## src/rtl/spi_master_shifter_if.sv

```systemverilog
// User-side word/config bus of the SPI master data path.
// The user (master modport) offers words and frame config; the shifter (slave) returns received words.
interface spi_master_shifter_if #(
  parameter int SPI_MAX_WIDTH_LOG = 4
);
  localparam int DW = 2 ** SPI_MAX_WIDTH_LOG;

  logic                         tx_valid;
  logic                         tx_ready;
  logic [DW-1:0]                tx_data;
  logic [SPI_MAX_WIDTH_LOG-1:0] cfg_width;
  logic                         cfg_cpha;
  logic                         cfg_cpol;
  logic                         cfg_lsb_first;
  logic                         rx_valid;
  logic [DW-1:0]                rx_data;

  modport master (
    output tx_valid, tx_data, cfg_width, cfg_cpha, cfg_cpol, cfg_lsb_first,
    input  tx_ready, rx_valid, rx_data
  );

  modport slave (
    input  tx_valid, tx_data, cfg_width, cfg_cpha, cfg_cpol, cfg_lsb_first,
    output tx_ready, rx_valid, rx_data
  );
endinterface

```

## src/rtl/spi_master_shifter.sv

```systemverilog
// SPI master frame controller: latches a word plus frame config, requests a frame from the
// SCK generator, shifts MOSI/MISO on the generator's edge strobes and returns the received word.
module spi_master_shifter #(
  parameter int SPI_MAX_WIDTH_LOG = 4
) (
  input  logic                         clk,
  input  logic                         rst_n,
  spi_master_shifter_if.slave          usr,
  output logic                         spi_start,
  output logic [SPI_MAX_WIDTH_LOG-1:0] spi_width,
  output logic                         cpol,
  input  logic                         sck_first_edge,
  input  logic                         sck_second_edge,
  input  logic                         cs,
  input  logic                         spi_finish,
  output logic                         mosi,
  input  logic                         miso
);

  localparam int DW = 2 ** SPI_MAX_WIDTH_LOG;
  localparam int CW = SPI_MAX_WIDTH_LOG + 1;

  typedef enum logic [1:0] {IDLE, LOAD, SHIFT, DONE} state_e;

  state_e                       state_q, state_d;
  logic [DW-1:0]                tx_shift_q, tx_shift_d;
  logic [DW-1:0]                rx_shift_q, rx_shift_d;
  logic [CW-1:0]                bit_cnt_q, bit_cnt_d;
  logic                         cpha_q, cpha_d;
  logic                         lsb_first_q, lsb_first_d;
  logic                         first_pend_q, first_pend_d;
  logic                         tx_ready_q, tx_ready_d;
  logic                         spi_start_q, spi_start_d;
  logic [SPI_MAX_WIDTH_LOG-1:0] spi_width_q, spi_width_d;
  logic                         cpol_q, cpol_d;
  logic                         mosi_q, mosi_d;
  logic                         rx_valid_q, rx_valid_d;
  logic [DW-1:0]                rx_data_q, rx_data_d;

  // DW-1-w equals ~w because DW-1 is all ones in the width field.
  logic [SPI_MAX_WIDTH_LOG-1:0] cfg_align_sh;
  logic [SPI_MAX_WIDTH_LOG-1:0] frame_align_sh;
  logic [DW-1:0]                tx_aligned;
  logic                         bits_left;
  logic                         shift_en;
  logic                         sample_en;

  assign cfg_align_sh   = ~usr.cfg_width;
  assign frame_align_sh = ~spi_width_q;
  assign tx_aligned     = usr.cfg_lsb_first ? usr.tx_data : (usr.tx_data << cfg_align_sh);
  assign bits_left      = (bit_cnt_q != ({1'b0, spi_width_q} + CW'(1)));
  assign shift_en       = bits_left && (cpha_q ? sck_first_edge : sck_second_edge);
  assign sample_en      = bits_left && (cpha_q ? sck_second_edge : sck_first_edge);

  always_comb begin
    state_d      = state_q;
    tx_shift_d   = tx_shift_q;
    rx_shift_d   = rx_shift_q;
    bit_cnt_d    = bit_cnt_q;
    cpha_d       = cpha_q;
    lsb_first_d  = lsb_first_q;
    first_pend_d = first_pend_q;
    spi_start_d  = spi_start_q;
    spi_width_d  = spi_width_q;
    cpol_d       = cpol_q;
    mosi_d       = mosi_q;
    rx_valid_d   = 1'b0;
    rx_data_d    = rx_data_q;

    unique case (state_q)
      IDLE: begin
        if (usr.tx_valid && tx_ready_q) begin
          spi_width_d  = usr.cfg_width;
          cpol_d       = usr.cfg_cpol;
          cpha_d       = usr.cfg_cpha;
          lsb_first_d  = usr.cfg_lsb_first;
          rx_shift_d   = '0;
          bit_cnt_d    = '0;
          first_pend_d = 1'b1;
          tx_shift_d   = tx_aligned;
          mosi_d       = usr.cfg_lsb_first ? tx_aligned[0] : tx_aligned[DW-1];
          spi_start_d  = 1'b1;
          state_d      = LOAD;
        end
      end

      LOAD: begin
        if (!cs) begin
          spi_start_d = 1'b0;
          state_d     = SHIFT;
        end
      end

      SHIFT: begin
        if (spi_finish) begin
          rx_data_d  = lsb_first_q ? (rx_shift_q >> frame_align_sh)
                                   : (rx_shift_q & ({DW{1'b1}} >> frame_align_sh));
          rx_valid_d = 1'b1;
          state_d    = DONE;
        end else begin
          // With cpha=1 the first leading edge only presents the bit already on MOSI.
          if (shift_en) begin
            if (cpha_q && first_pend_q) begin
              first_pend_d = 1'b0;
            end else if (lsb_first_q) begin
              tx_shift_d = tx_shift_q >> 1;
              mosi_d     = tx_shift_q[1];
            end else begin
              tx_shift_d = tx_shift_q << 1;
              mosi_d     = tx_shift_q[DW-2];
            end
          end
          if (sample_en) begin
            rx_shift_d = lsb_first_q ? {miso, rx_shift_q[DW-1:1]}
                                     : {rx_shift_q[DW-2:0], miso};
            bit_cnt_d  = bit_cnt_q + CW'(1);
          end
        end
      end

      DONE: begin
        mosi_d  = 1'b0;
        state_d = IDLE;
      end

      default: state_d = IDLE;
    endcase

    tx_ready_d = (state_d == IDLE);
  end

  always_ff @(posedge clk or negedge rst_n) begin
    if (!rst_n) begin
      state_q      <= IDLE;
      tx_shift_q   <= '0;
      rx_shift_q   <= '0;
      bit_cnt_q    <= '0;
      cpha_q       <= 1'b0;
      lsb_first_q  <= 1'b0;
      first_pend_q <= 1'b0;
      tx_ready_q   <= 1'b1;
      spi_start_q  <= 1'b0;
      spi_width_q  <= '0;
      cpol_q       <= 1'b0;
      mosi_q       <= 1'b0;
      rx_valid_q   <= 1'b0;
      rx_data_q    <= '0;
    end else begin
      state_q      <= state_d;
      tx_shift_q   <= tx_shift_d;
      rx_shift_q   <= rx_shift_d;
      bit_cnt_q    <= bit_cnt_d;
      cpha_q       <= cpha_d;
      lsb_first_q  <= lsb_first_d;
      first_pend_q <= first_pend_d;
      tx_ready_q   <= tx_ready_d;
      spi_start_q  <= spi_start_d;
      spi_width_q  <= spi_width_d;
      cpol_q       <= cpol_d;
      mosi_q       <= mosi_d;
      rx_valid_q   <= rx_valid_d;
      rx_data_q    <= rx_data_d;
    end
  end

  assign usr.tx_ready = tx_ready_q;
  assign usr.rx_valid = rx_valid_q;
  assign usr.rx_data  = rx_data_q;
  assign spi_start    = spi_start_q;
  assign spi_width    = spi_width_q;
  assign cpol         = cpol_q;
  assign mosi         = mosi_q;

endmodule

```

## src/flat_wrapper.sv

```systemverilog
// flat-port wrapper written by rule: the top's interface ports become plain ports
module spi_master_shifter_flat 
#(
  parameter int SPI_MAX_WIDTH_LOG = 4
)
  (clk, rst_n, spi_start, spi_width, cpol, sck_first_edge, sck_second_edge, cs, spi_finish, mosi, miso, usr_tx_valid, usr_tx_data, usr_cfg_width, usr_cfg_cpha, usr_cfg_cpol, usr_cfg_lsb_first, usr_tx_ready, usr_rx_valid, usr_rx_data);
  spi_master_shifter_if #(.SPI_MAX_WIDTH_LOG(SPI_MAX_WIDTH_LOG)) usr_i ();
  input  logic clk;
  input  logic rst_n;
  output logic spi_start;
  output logic [SPI_MAX_WIDTH_LOG-1:0] spi_width;
  output logic cpol;
  input  logic sck_first_edge;
  input  logic sck_second_edge;
  input  logic cs;
  input  logic spi_finish;
  output logic mosi;
  input  logic miso;
  input wire logic [$bits(usr_i.tx_valid)-1:0] usr_tx_valid;
  input wire logic [$bits(usr_i.tx_data)-1:0] usr_tx_data;
  input wire logic [$bits(usr_i.cfg_width)-1:0] usr_cfg_width;
  input wire logic [$bits(usr_i.cfg_cpha)-1:0] usr_cfg_cpha;
  input wire logic [$bits(usr_i.cfg_cpol)-1:0] usr_cfg_cpol;
  input wire logic [$bits(usr_i.cfg_lsb_first)-1:0] usr_cfg_lsb_first;
  output wire logic [$bits(usr_i.tx_ready)-1:0] usr_tx_ready;
  output wire logic [$bits(usr_i.rx_valid)-1:0] usr_rx_valid;
  output wire logic [$bits(usr_i.rx_data)-1:0] usr_rx_data;
  assign usr_i.tx_valid = usr_tx_valid;
  assign usr_i.tx_data = usr_tx_data;
  assign usr_i.cfg_width = usr_cfg_width;
  assign usr_i.cfg_cpha = usr_cfg_cpha;
  assign usr_i.cfg_cpol = usr_cfg_cpol;
  assign usr_i.cfg_lsb_first = usr_cfg_lsb_first;
  assign usr_tx_ready = usr_i.tx_ready;
  assign usr_rx_valid = usr_i.rx_valid;
  assign usr_rx_data = usr_i.rx_data;
  spi_master_shifter #(.SPI_MAX_WIDTH_LOG(SPI_MAX_WIDTH_LOG)) u_core (.clk(clk), .rst_n(rst_n), .usr(usr_i), .spi_start(spi_start), .spi_width(spi_width), .cpol(cpol), .sck_first_edge(sck_first_edge), .sck_second_edge(sck_second_edge), .cs(cs), .spi_finish(spi_finish), .mosi(mosi), .miso(miso));
endmodule
```

## config.mk

```make
export PLATFORM = ihp-sg13g2
export DESIGN_NAME = spi_master_shifter_flat
export DESIGN_NICKNAME = d
export VERILOG_FILES = /design/src/rtl/spi_master_shifter_if.sv /design/src/rtl/spi_master_shifter.sv /design/src/flat_wrapper.sv
export SDC_FILE = /design/constraint.sdc
export NUM_CORES = 1
export LEC_CHECK = 0
export BUFFER_PORTS_ARGS = -buffer_cell sg13g2_buf_2
export CAP_MARGIN = 20
export CORE_UTILIZATION = 61
export CTS_CLUSTER_DIAMETER = 120
export DETAILED_ROUTE_END_ITERATION = 16
export PLACE_DENSITY_LB_ADDON = 0.2
export SETUP_SLACK_MARGIN = 0.02
export SLEW_MARGIN = 20
export SYNTH_ARGS = -nofsm -noshare
export SYNTH_HDL_FRONTEND = slang
export SYNTH_SLANG_ARGS = --single-unit
```

## constraint.sdc

```tcl
create_clock -name clk -period 2 [get_ports clk]
set_clock_uncertainty 0.05 [all_clocks]
set_input_delay 0.4 -clock clk [delete_from_list [all_inputs] [get_ports clk]]
set_output_delay 0.4 -clock clk [all_outputs]
set_load 0.02 [all_outputs]
```

==> results.sh, run 1 <==
export IMPL_status="finished, violations left"
export IMPL_violations="fanout limit"
export IMPL_drtIter0Drc=409
export IMPL_gp_congestion=0.546
export IMPL_cts_tree="done"
export IMPL_syn_area_per_cell_sq_um=15.8
export IMPL_cp_data_required_time_ps=2160
export IMPL_clock_latency_ps=330
export IMPL_cp_common_cell="buf_1"
export IMPL_numCtsBuffers=17
export IMPL_ff2ff_path_depth=8
export IMPL_die_area_sq_mm=0.0251
export IMPL_critPathLaunch="u_core.spi_width[1]"
export IMPL_diodes=0
export IMPL_synth_distinct_cells=34
export IMPL_initial_core_util_pct=62.4
export IMPL_synth_top_cell_area_share_pct=35.4
export IMPL_criticalPathCategory="register to register"
export IMPL_final_nets=707
export IMPL_fp_dieW_um=158
export IMPL_cts_resized=0
export IMPL_layout_drive_gt1_share_pct=12.7
export IMPL_arrival_ps=1900
export IMPL_vias_per_cell=6.85
export IMPL_cts_setup_buffers=0
export IMPL_grt_pass1_vias=4641
export IMPL_antenna_left=0
export IMPL_power_leakage_nw=345
export IMPL_cp_start_kind="register"
export IMPL_crit_slowest_cell="dfrbpq_1"
export IMPL_worstReg2RegStart="u_core.spi_width[1]"
export IMPL_worst_pin_slew_ps=423
export IMPL_yosysTopAreaCell="dfrbpq_1"
export IMPL_std_cell_rows=32
export IMPL_yosys_top_cells_area="dfrbpq_1 35%, mux2_1 12%, mux4_1 9.0%, o21ai_1 7.7%, a21oi_1 3.7%"
export IMPL_htree_levels=4
export IMPL_post_dp_hpwl_um=14600
export IMPL_rrSetupSlack_ps=260
export IMPL_finalHoldViolCount=0
export IMPL_r2r_end="u_core.tx_shift_q[4]"
export IMPL_grt_pass1_wl_um=29500
export IMPL_tapCellCount=0
export IMPL_firstDrtPassIters=4
export IMPL_cp_endpoint="u_core.tx_shift_q[4]"
export IMPL_yosys_warnings=1
export IMPL_cts_sinks=67
export IMPL_setup_viol_count_final=0
export IMPL_fanout_violations=1
export IMPL_area_growth_pct=10.5
export IMPL_synth_cells=585
export IMPL_netlist_area_sq_mm=0.00927
export IMPL_maxSlewViolCount=0
export IMPL_hp_class="input port to register"
export IMPL_cp_max_fo=8
export IMPL_ys_ff_latch=67
export IMPL_max_freq_mhz=575
export IMPL_synth_most_common_cell="o21ai_1"
export IMPL_drc_errors=0
export IMPL_design_area_sq_mm=0.0102
export IMPL_syn_num_nets=616
export IMPL_gr_total_overflow=0
export IMPL_grt_max_degree=17
export IMPL_core_area_sq_mm=0.0149
export IMPL_port_buffers=55
export IMPL_ios=56
export IMPL_clockBufferDepth=2
export IMPL_placed_area_sq_mm=0.00978
export IMPL_hold_buffers=0
export IMPL_path_clk_slew_ps=30
export IMPL_root_buffer="buf_4"
export IMPL_min_period_over_period_pct=86.9
export IMPL_power_density_mw_per_mm2=585
export IMPL_ys_top_cells_by_count="79 x o21ai_1, 67 x dfrbpq_1, 62 x mux2_1"
export IMPL_end_kind="register"
export IMPL_rsz0062_at_grt="false"
export IMPL_grt_total_usage_pct=10.1
export IMPL_wl_per_cell_um=26.6
export IMPL_cp_cell_sequence="buf_1 > and2_1 > nor2_1 > o21ai_1 > a221oi_1 > a21oi_2 > buf_1 > mux2_1"
export IMPL_peakVddDrop_v=0.0101
export IMPL_chipHeight_um=158
export IMPL_tns_ps=0
export IMPL_min_period_ps=1740
export IMPL_seq_area_frac_synth_pct=35.4
export IMPL_max_cap_violations=0
export IMPL_synth_main_ff_cell="dfrbpq_1"
export IMPL_maxSlewHeadroom_pct=83.1
export IMPL_fin_util_pct=68.9
export IMPL_vias=4708
export IMPL_antenna_found_initial=0
export IMPL_cp_slowest_stage_delay_ps=270
export IMPL_drt_total_wl_um=18200
==> registers in the layout, indices dropped and copies added, names as in the netlist, 2 cells and up <==
register            count
u_core.state_q          2
u_core.rx_shift_q      16
u_core.usr.rx_data     16
u_core.tx_shift_q      16
u_core.bit_cnt_q        5
u_core.spi_width        4
==> report_power, final <==
part | switching (mW) | total [mW] | internal, mW
Clock | 0.393 | 1.01 | 0.621
Sequential | 0.219 | 2.60 | 2.38
Combinational | 1.21 | 2.37 | 1.16
Total | 1.82 | 5.99 | 4.17
==> critical path: cells and delay by family (launching register included) <==
| kind | cells | cell delay, ps |
|---|---|---|
| AO/OA/AOI/OAI | 3 | 450 |
| buffers and inverters | 2 | 410 |
| flip-flops | 1 | 270 |
| multiplexers | 1 | 210 |
| AND/OR/NAND/NOR | 2 | 220 |
==> kinds of logic after synthesis <==
family / count (synthesis) / synth area share [%]
DFF: 67 / 35.4
buffers and inverters: 92 / 8.24
muxes: 84 / 21.2
AOI/OAI and AO/OA: 157 / 16.8
xor gates and xnor gates: 2 / 0.313
and+or+nand+nor: 183 / 18.0
==> worst min path at each step <==
stage / start / end / slack, ps / cells after the start
global placement: u_core.usr.rx_data[12] / u_core.usr.rx_data[12] / 220 / 2
CTS: cs / u_core.state_q[1] / 170 / 2
detailed placement: u_core.usr.rx_data[15] / u_core.usr.rx_data[15] / 230 / 2
global route: cs / u_core.state_q[1] / 160 / 2
floorplan: u_core.first_pend_q / u_core.first_pend_q / 220 / 2
finish: cs / u_core.state_q[1] / 190 / 2
==> stage by stage <==
| stage | hold WS (ps) | instances | power (mW) | setup slack, ps |
|---|---|---|---|---|
| after floorplan | 221 | 585 | 4.47 | 473 |
| after global placement | 221 | 657 | 4.91 | 344 |
| after detailed placement | 229 | 657 | 4.98 | 272 |
| after CTS | 173 | 687 | 6.00 | 269 |
| after global routing | 162 | 687 | 6.32 | 149 |
| final | 192 | 687 | 5.99 | 262 |
==> layer usage <==
metal   global-route usage (%)  vias to the layer above  share of wire [%]  wire length, um
Metal1                       -                     2363                  -                -
Metal2                    27.3                     2174                 52             9530
Metal3                    14.5                      168                 42             7570
Metal4                  0.0367                        3                6.1             1110
Metal5                       0                        -               0.19               34
==> cells in the final DEF (no fill, tap or decap) <==
cell type	Yosys	final
xor2_1	1	1
nand3_1	17	17
nor3_1	5	5
mux4_1	22	22
a21oi_1	38	38
a21oi_2	1	1
mux2_1	62	62
inv_1	33	46
and2_1	17	17
nand2b_1	22	22
nand4_1	8	8
nor2b_1	13	13
a22oi_1	16	16
a21o_1	12	12
buf_4	4	1
nand3b_1	13	13
inv_2	1	1
o21ai_1	79	79
a221oi_1	11	11
nand2_1	40	40
and3_1	3	3
buf_8	4	18
xnor2_1	1	1
buf_1	36	68
nor4_1	5	5
buf_2	13	60
nor2_2	3	3
or2_1	4	4
nor2_1	23	23
nand2_2	2	2
nor3_2	1	1
or3_1	7	7
dfrbpq_1	67	67
==> area by class of cell <==
| cell class | count | area [sq um] |
|---|---|---|
| clock buffer | 17 | 392 |
| fill | 748 | 4620 |
| timing repair buffer | 130 | 1090 |
| clock inverter | 13 | 70.8 |
| sequential | 67 | 3280 |
| multi-input combinational | 426 | 5220 |
| inverter | 34 | 187 |
Note: power is estimated with default switching activity, not from simulation.
==> run 2: changes to the inputs <==
Settings changed: PLACE_DENSITY from default to 0.82, PLACE_DENSITY_LB_ADDON 0.2 to default.
==> run 2 against run 1 <==
  * The flow still finishes with violations (fanout limit)
  * Sequential share of layout area grew 0.15 points
  * Clock-buffer cell count is the same
  * Clock power is essentially flat
  * Core utilization shrank 0.32 points
  * Sequential power is essentially flat
  * Via count grew 2.8%
  * Largest cell class unchanged
==> results.sh, run 2 (same netlist as run 1, synthesis figures left out) <==
export IMPL_cp_start_kind="register"
export IMPL_postLayoutSetupSlackWorst_ps=236
export IMPL_grt_total_usage_pct=9.86
export IMPL_end_kind="register"
export IMPL_grt_use_metal3_pct=14.4
export IMPL_antenna_left=0
export IMPL_hp_class="input port to register"
export IMPL_layout_drive_gt1_share_pct=12.4
export IMPL_gp_congestion=0.553
export IMPL_grt_max_degree=17
export IMPL_final_nets=705
export IMPL_setup_viol_count_final=0
export IMPL_maxSlewViolCount=0
export IMPL_min_period_over_period_pct=88.2
export IMPL_antenna_found_initial=0
export IMPL_initial_core_util_pct=62.4
export IMPL_numCtsBuffers=17
export IMPL_std_cell_rows=32
export IMPL_criticalPathCategory="register to register"
export IMPL_layout_cells_most_common="o21ai_1"
export IMPL_cp_slowest_stage_delay_ps=260
export IMPL_vias_per_cell=7.06
export IMPL_tns_ps=0
export IMPL_diodes=0
export IMPL_max_freq_mhz=567
export IMPL_ios=56
export IMPL_power_leakage_nw=352
export IMPL_drt_total_wl_um=18100
export IMPL_grt_pass1_vias=4541
export IMPL_port_buffers=55
export IMPL_power_density_mw_per_mm2=587
export IMPL_maxSlewHeadroom_pct=87.4
export IMPL_status="finished, violations left"
export IMPL_cp_common_cell="buf_1"
export IMPL_core_area_sq_mm=0.0149
export IMPL_tapCellCount=0
export IMPL_gr_total_overflow=0
export IMPL_top_usage_layer="Metal2"
export IMPL_path_clk_slew_ps=30
export IMPL_peakVddDrop_v=0.0100
export IMPL_clock_latency_ps=330
export IMPL_post_dp_hpwl_um=14400
export IMPL_clockBufferDepth=2
export IMPL_use_metal4_pct=0.0733
export IMPL_cts_setup_buffers=0
export IMPL_max_cap_violations=0
export IMPL_cts_tree="done"
export IMPL_final_cell_mix="79 x o21ai_1, 68 x buf_1, 67 x dfrbpq_1"
export IMPL_firstDrtPassIters=5
export IMPL_cts_sinks=67
export IMPL_worst_pin_slew_ps=317
export IMPL_wl_per_cell_um=26.4
export IMPL_layout_cells_non_filler=685
export IMPL_htree_levels=4
export IMPL_vias=4839
export IMPL_min_period_ps=1760
export IMPL_cts_resized=0
export IMPL_die_area_sq_mm=0.0251
export IMPL_chipHeight_um=158
export IMPL_finalHoldViolCount=0
export IMPL_rsz0062_at_grt="false"
export IMPL_cp_data_required_time_ps=2150
export IMPL_fp_dieW_um=158
export IMPL_grt_pass1_wl_um=28600
export IMPL_cp_max_fo=8
export IMPL_cp_cell_sequence="buf_1 > and2_1 > nand2_2 > xnor2_1 > a221oi_1 > buf_1 > buf_1 > or2_1 > a22oi_1"
export IMPL_arrival_ps=1920
export IMPL_fanout_violations=1
export IMPL_dp_worst_setup_slack_ps=257
export IMPL_drtIter0Drc=478
export IMPL_dpl_cell_count=655
export IMPL_crit_slowest_cell="dfrbpq_1"
export IMPL_area_growth_pct=9.96
export IMPL_metal2_usage_pct=26.3
export IMPL_drc_errors=0
export IMPL_hold_buffers=0
export IMPL_violations="fanout limit"
export IMPL_root_buffer="buf_4"
## run 2: cell types whose count changed in the layout (fill, tap and decap cells not counted), sizes merged
cell  change
buf       -2
## run 2: area by class of cell
| type | instances | area (sq um) |
|---|---|---|
| Inverter | 34 | 187 |
| Clock inverter | 13 | 70.8 |
| Sequential cell | 67 | 3280 |
| Fill cell | 725 | 4670 |
| Timing Repair Buffer | 128 | 1040 |
| Multi-Input combinational cell | 426 | 5220 |
| Clock buffer | 17 | 392 |
## run 2: final timing paths
kind	from	endpoint	slack [ps]	depth (start not counted)
worst max-delay path	u_core.spi_width[1]	u_core.bit_cnt_q[3]	240	9
worst min-delay path	cs	u_core.state_q[1]	180	2
worst max register to register	u_core.spi_width[1]	u_core.bit_cnt_q[3]	240	9
worst min register to register	u_core.usr.rx_data[12]	u_core.usr.rx_data[12]	230	2
max in group asynchronous	rst_n	u_core.usr.rx_data[0]	1060	3
min in group asynchronous	rst_n	u_core.tx_shift_q[1]	280	1
## run 2: routing by layer
metal,wire (um),share of wire [%],up-vias
Metal2,9060,50,2212
Metal4,1420,7.9,2
Metal3,7560,42,266
Metal5,12,0.066,-
Metal1,-,-,2359
## run 2: per-stage QoR
step / hold WS (ps) / power (mW) / utilization, % / cell area [sq um]
2_1_floorplan: 221 / 4.47 / - / 9270
3_3_place_gp: 221 / 4.88 / 65.5 / 9730
3_5_place_dp: 226 / 4.95 / 65.5 / 9730
4_1_cts: 164 / 5.99 / 68.6 / 10200
5_1_grt: 161 / 6.29 / 68.6 / 10200
6_report: 179 / 5.98 / 68.6 / 10200
## run 2: power by group
group          internal [mW]  switching (mW)
combinational           1.14            1.22
clock                  0.621           0.400
sequential              2.38           0.216
total                   4.15            1.83
## run 2: worst max-delay path, delay by kind of cell, from the launching register on
kind,cells,cell delay [ps]
xor+xnor,1,120
simple gates,3,380
compound gates,2,260
flops,1,260
buf+inv,3,570
==> run 3: changes to the inputs <==
Settings changed: CORE_UTILIZATION 61 to 55, PLACE_DENSITY 0.82 to 0.78, SKIP_LAST_GASP from default to 1.
Clock period 2 ns to 1.41 ns, I/O delays scaled along.
==> run 3 against run 2 <==
  * The flow still finishes with violations (fanout limit)
  * Die area rose by 8.4%
  * Combinational power rose by 56%
  * Register-to-register slack got worse by 230 ps
  * Sequential power rose by 43%
  * Hold slack got worse by 120 ps
  * Final area rose by 4.9%
  * Maximum frequency rose by 25%
  * Sequential share of layout area fell by 1.5 points
  * Clock-buffer cell count did not move
  * Critical path depth fell by 1
  * Critical endpoint is now u_core.usr.rx_data[1]
==> results.sh, run 3 (same netlist as run 1, synthesis figures left out) <==
export IMPL_root_buffer="buf_4"
export IMPL_grt_pass1_wl_um=29500
export IMPL_die_area_sq_mm=0.0272
export IMPL_wl_metal3_um=7850
export IMPL_area_growth_pct=15.3
export IMPL_cp_cell_sequence="buf_4 > buf_8 > mux2_1 > mux2_1 > mux2_1 > a22oi_1 > o21ai_1 > mux2_1"
export IMPL_finalHoldViolCount=0
export IMPL_gr_total_overflow=0
export IMPL_core_area_sq_mm=0.0161
export IMPL_layout_cells_most_common="o21ai_1"
export IMPL_violations="fanout limit"
export IMPL_fanout_violations=1
export IMPL_chipHeight_um=165
export IMPL_cts_sinks=67
export IMPL_grt_pass1_vias=4737
export IMPL_crit_buf_inv=2
export IMPL_placed_area_sq_mm=0.0102
export IMPL_initial_core_util_pct=57.6
export IMPL_vias_per_cell=6.75
export IMPL_wl_per_cell_um=25.6
export IMPL_cts_tree="done"
export IMPL_ios=56
export IMPL_clockBufferDepth=2
export IMPL_setup_viol_count_final=0
export IMPL_rsz0062_at_grt="true"
export IMPL_clock_latency_ps=340
export IMPL_grt_total_usage_pct=9.39
export IMPL_numCtsBuffers=17
export IMPL_cp_slowest_stage_delay_ps=230
export IMPL_top_layer_used="Metal5"
export IMPL_hold_worst_slack_ps=54.4
export IMPL_drt_total_wl_um=18500
export IMPL_layout_drive_gt1_share_pct=16.6
export IMPL_end_kind="register"
export IMPL_htree_levels=4
export IMPL_final_nets=743
export IMPL_tapCellCount=0
export IMPL_criticalPathCategory="register to register"
export IMPL_vias=4882
export IMPL_fill_cells=776
export IMPL_design_area_sq_mm=0.0107
export IMPL_cp_data_required_time_ps=1580
export IMPL_cp_max_fo=8
export IMPL_grt_max_degree=17
export IMPL_dr_wl_metal4_um=1020
export IMPL_peakVddDrop_v=0.00820
export IMPL_cp_common_cell="mux2_1"
export IMPL_gp_congestion=0.555
export IMPL_seq_area_sq_mm=0.00329
export IMPL_antenna_found_initial=0
export IMPL_max_freq_mhz=710
export IMPL_cp_start_kind="register"
export IMPL_fp_dieW_um=165
export IMPL_worst_pin_slew_ps=258
export IMPL_min_period_over_period_pct=99.8
export IMPL_final_cell_mix="79 x o21ai_1, 77 x buf_1, 76 x buf_2"
export IMPL_max_cap_violations=0
export IMPL_hp_class="input port to register"
export IMPL_maxSlewViolCount=0
export IMPL_diodes=0
export IMPL_port_buffers=55
export IMPL_std_cell_rows=33
export IMPL_drtIter0Drc=356
export IMPL_antenna_left=0
export IMPL_multi_input_area_sq_mm=0.00524
export IMPL_post_dp_hpwl_um=14700
export IMPL_drc_errors=0
export IMPL_critPathTopFamily="multiplexers"
export IMPL_power_leakage_nw=411
export IMPL_firstDrtPassIters=4
export IMPL_power_density_mw_per_mm2=826
export IMPL_maxSlewHeadroom_pct=89.7
export IMPL_path_clk_slew_ps=30
export IMPL_status="finished, violations left"
export IMPL_metal2Wirelength_um=9640
export IMPL_arrival_ps=1580
export IMPL_min_period_ps=1410
export IMPL_crit_slowest_cell="dfrbpq_2"
-- run 3: worst paths after layout --
path	slack, ps	from	endpoint	depth (start not counted)
setup / recovery	2	u_core.spi_width[0]	u_core.usr.rx_data[1]	8
max in group asynchronous	610	rst_n	u_core.usr.rx_data[5]	4
min in group asynchronous	90	rst_n	u_core.mosi	1
hold / removal	50	cs	u_core.state_q[1]	2
hold reg to reg	230	u_core.usr.rx_data[15]	u_core.usr.rx_data[15]	2
setup reg to reg	2	u_core.spi_width[0]	u_core.usr.rx_data[1]	8
-- run 3: power by group --
| part | internal (mW) | switching (mW) | total (mW) |
|---|---|---|---|
| clock | 0.882 | 0.553 | 1.44 |
| sequential | 3.39 | 0.327 | 3.71 |
| combinational | 1.89 | 1.79 | 3.68 |
-- run 3: worst register-to-register path: stages, from the launching register on --
cell and delay, ps:
dfrbpq_2 230, buf_4 150, buf_8 110, mux2_1 180
mux2_1 150, mux2_1 140, a22oi_1 100, o21ai_1 80
mux2_1 120
-- run 3: layout make-up --
cell class	instances	share of cell area (%)
Clock buffer	17	3.67
Clock inverter	13	0.662
Sequential cell	67	30.7
Timing Repair Buffer	166	14.2
Inverter	34	1.76
Multi-Input combinational cell	426	49.0
-- run 3: routing by layer --
layer / track usage [%] / vias up
Metal1: - / 2429
Metal4: 0.168 / 2
Metal5: 0 / -
Metal2: 24.8 / 2212
Metal3: 13.8 / 239
-- run 3: what timing repair did --
item                       4_1_cts  5_1_grt
pin swaps                        1        3
resized for setup                4        5
setup buffers                    5        1
setup endpoints to repair       27       44
hold buffers                     0        0
-- run 3: metrics by stage --
step	setup slack, ps	utilization [%]	TNS [ps]	power, mW	instances
6_report	2.33	66.4	0	8.83	723
5_1_grt	-116	66.4	-3020	9.28	723
4_1_cts	13.2	66.2	0	8.80	722
3_5_place_dp	-26.8	63.1	-155	7.30	687
3_3_place_gp	-13.2	63.0	-19.2	7.22	686
2_1_floorplan	22.4	-	0	6.35	585
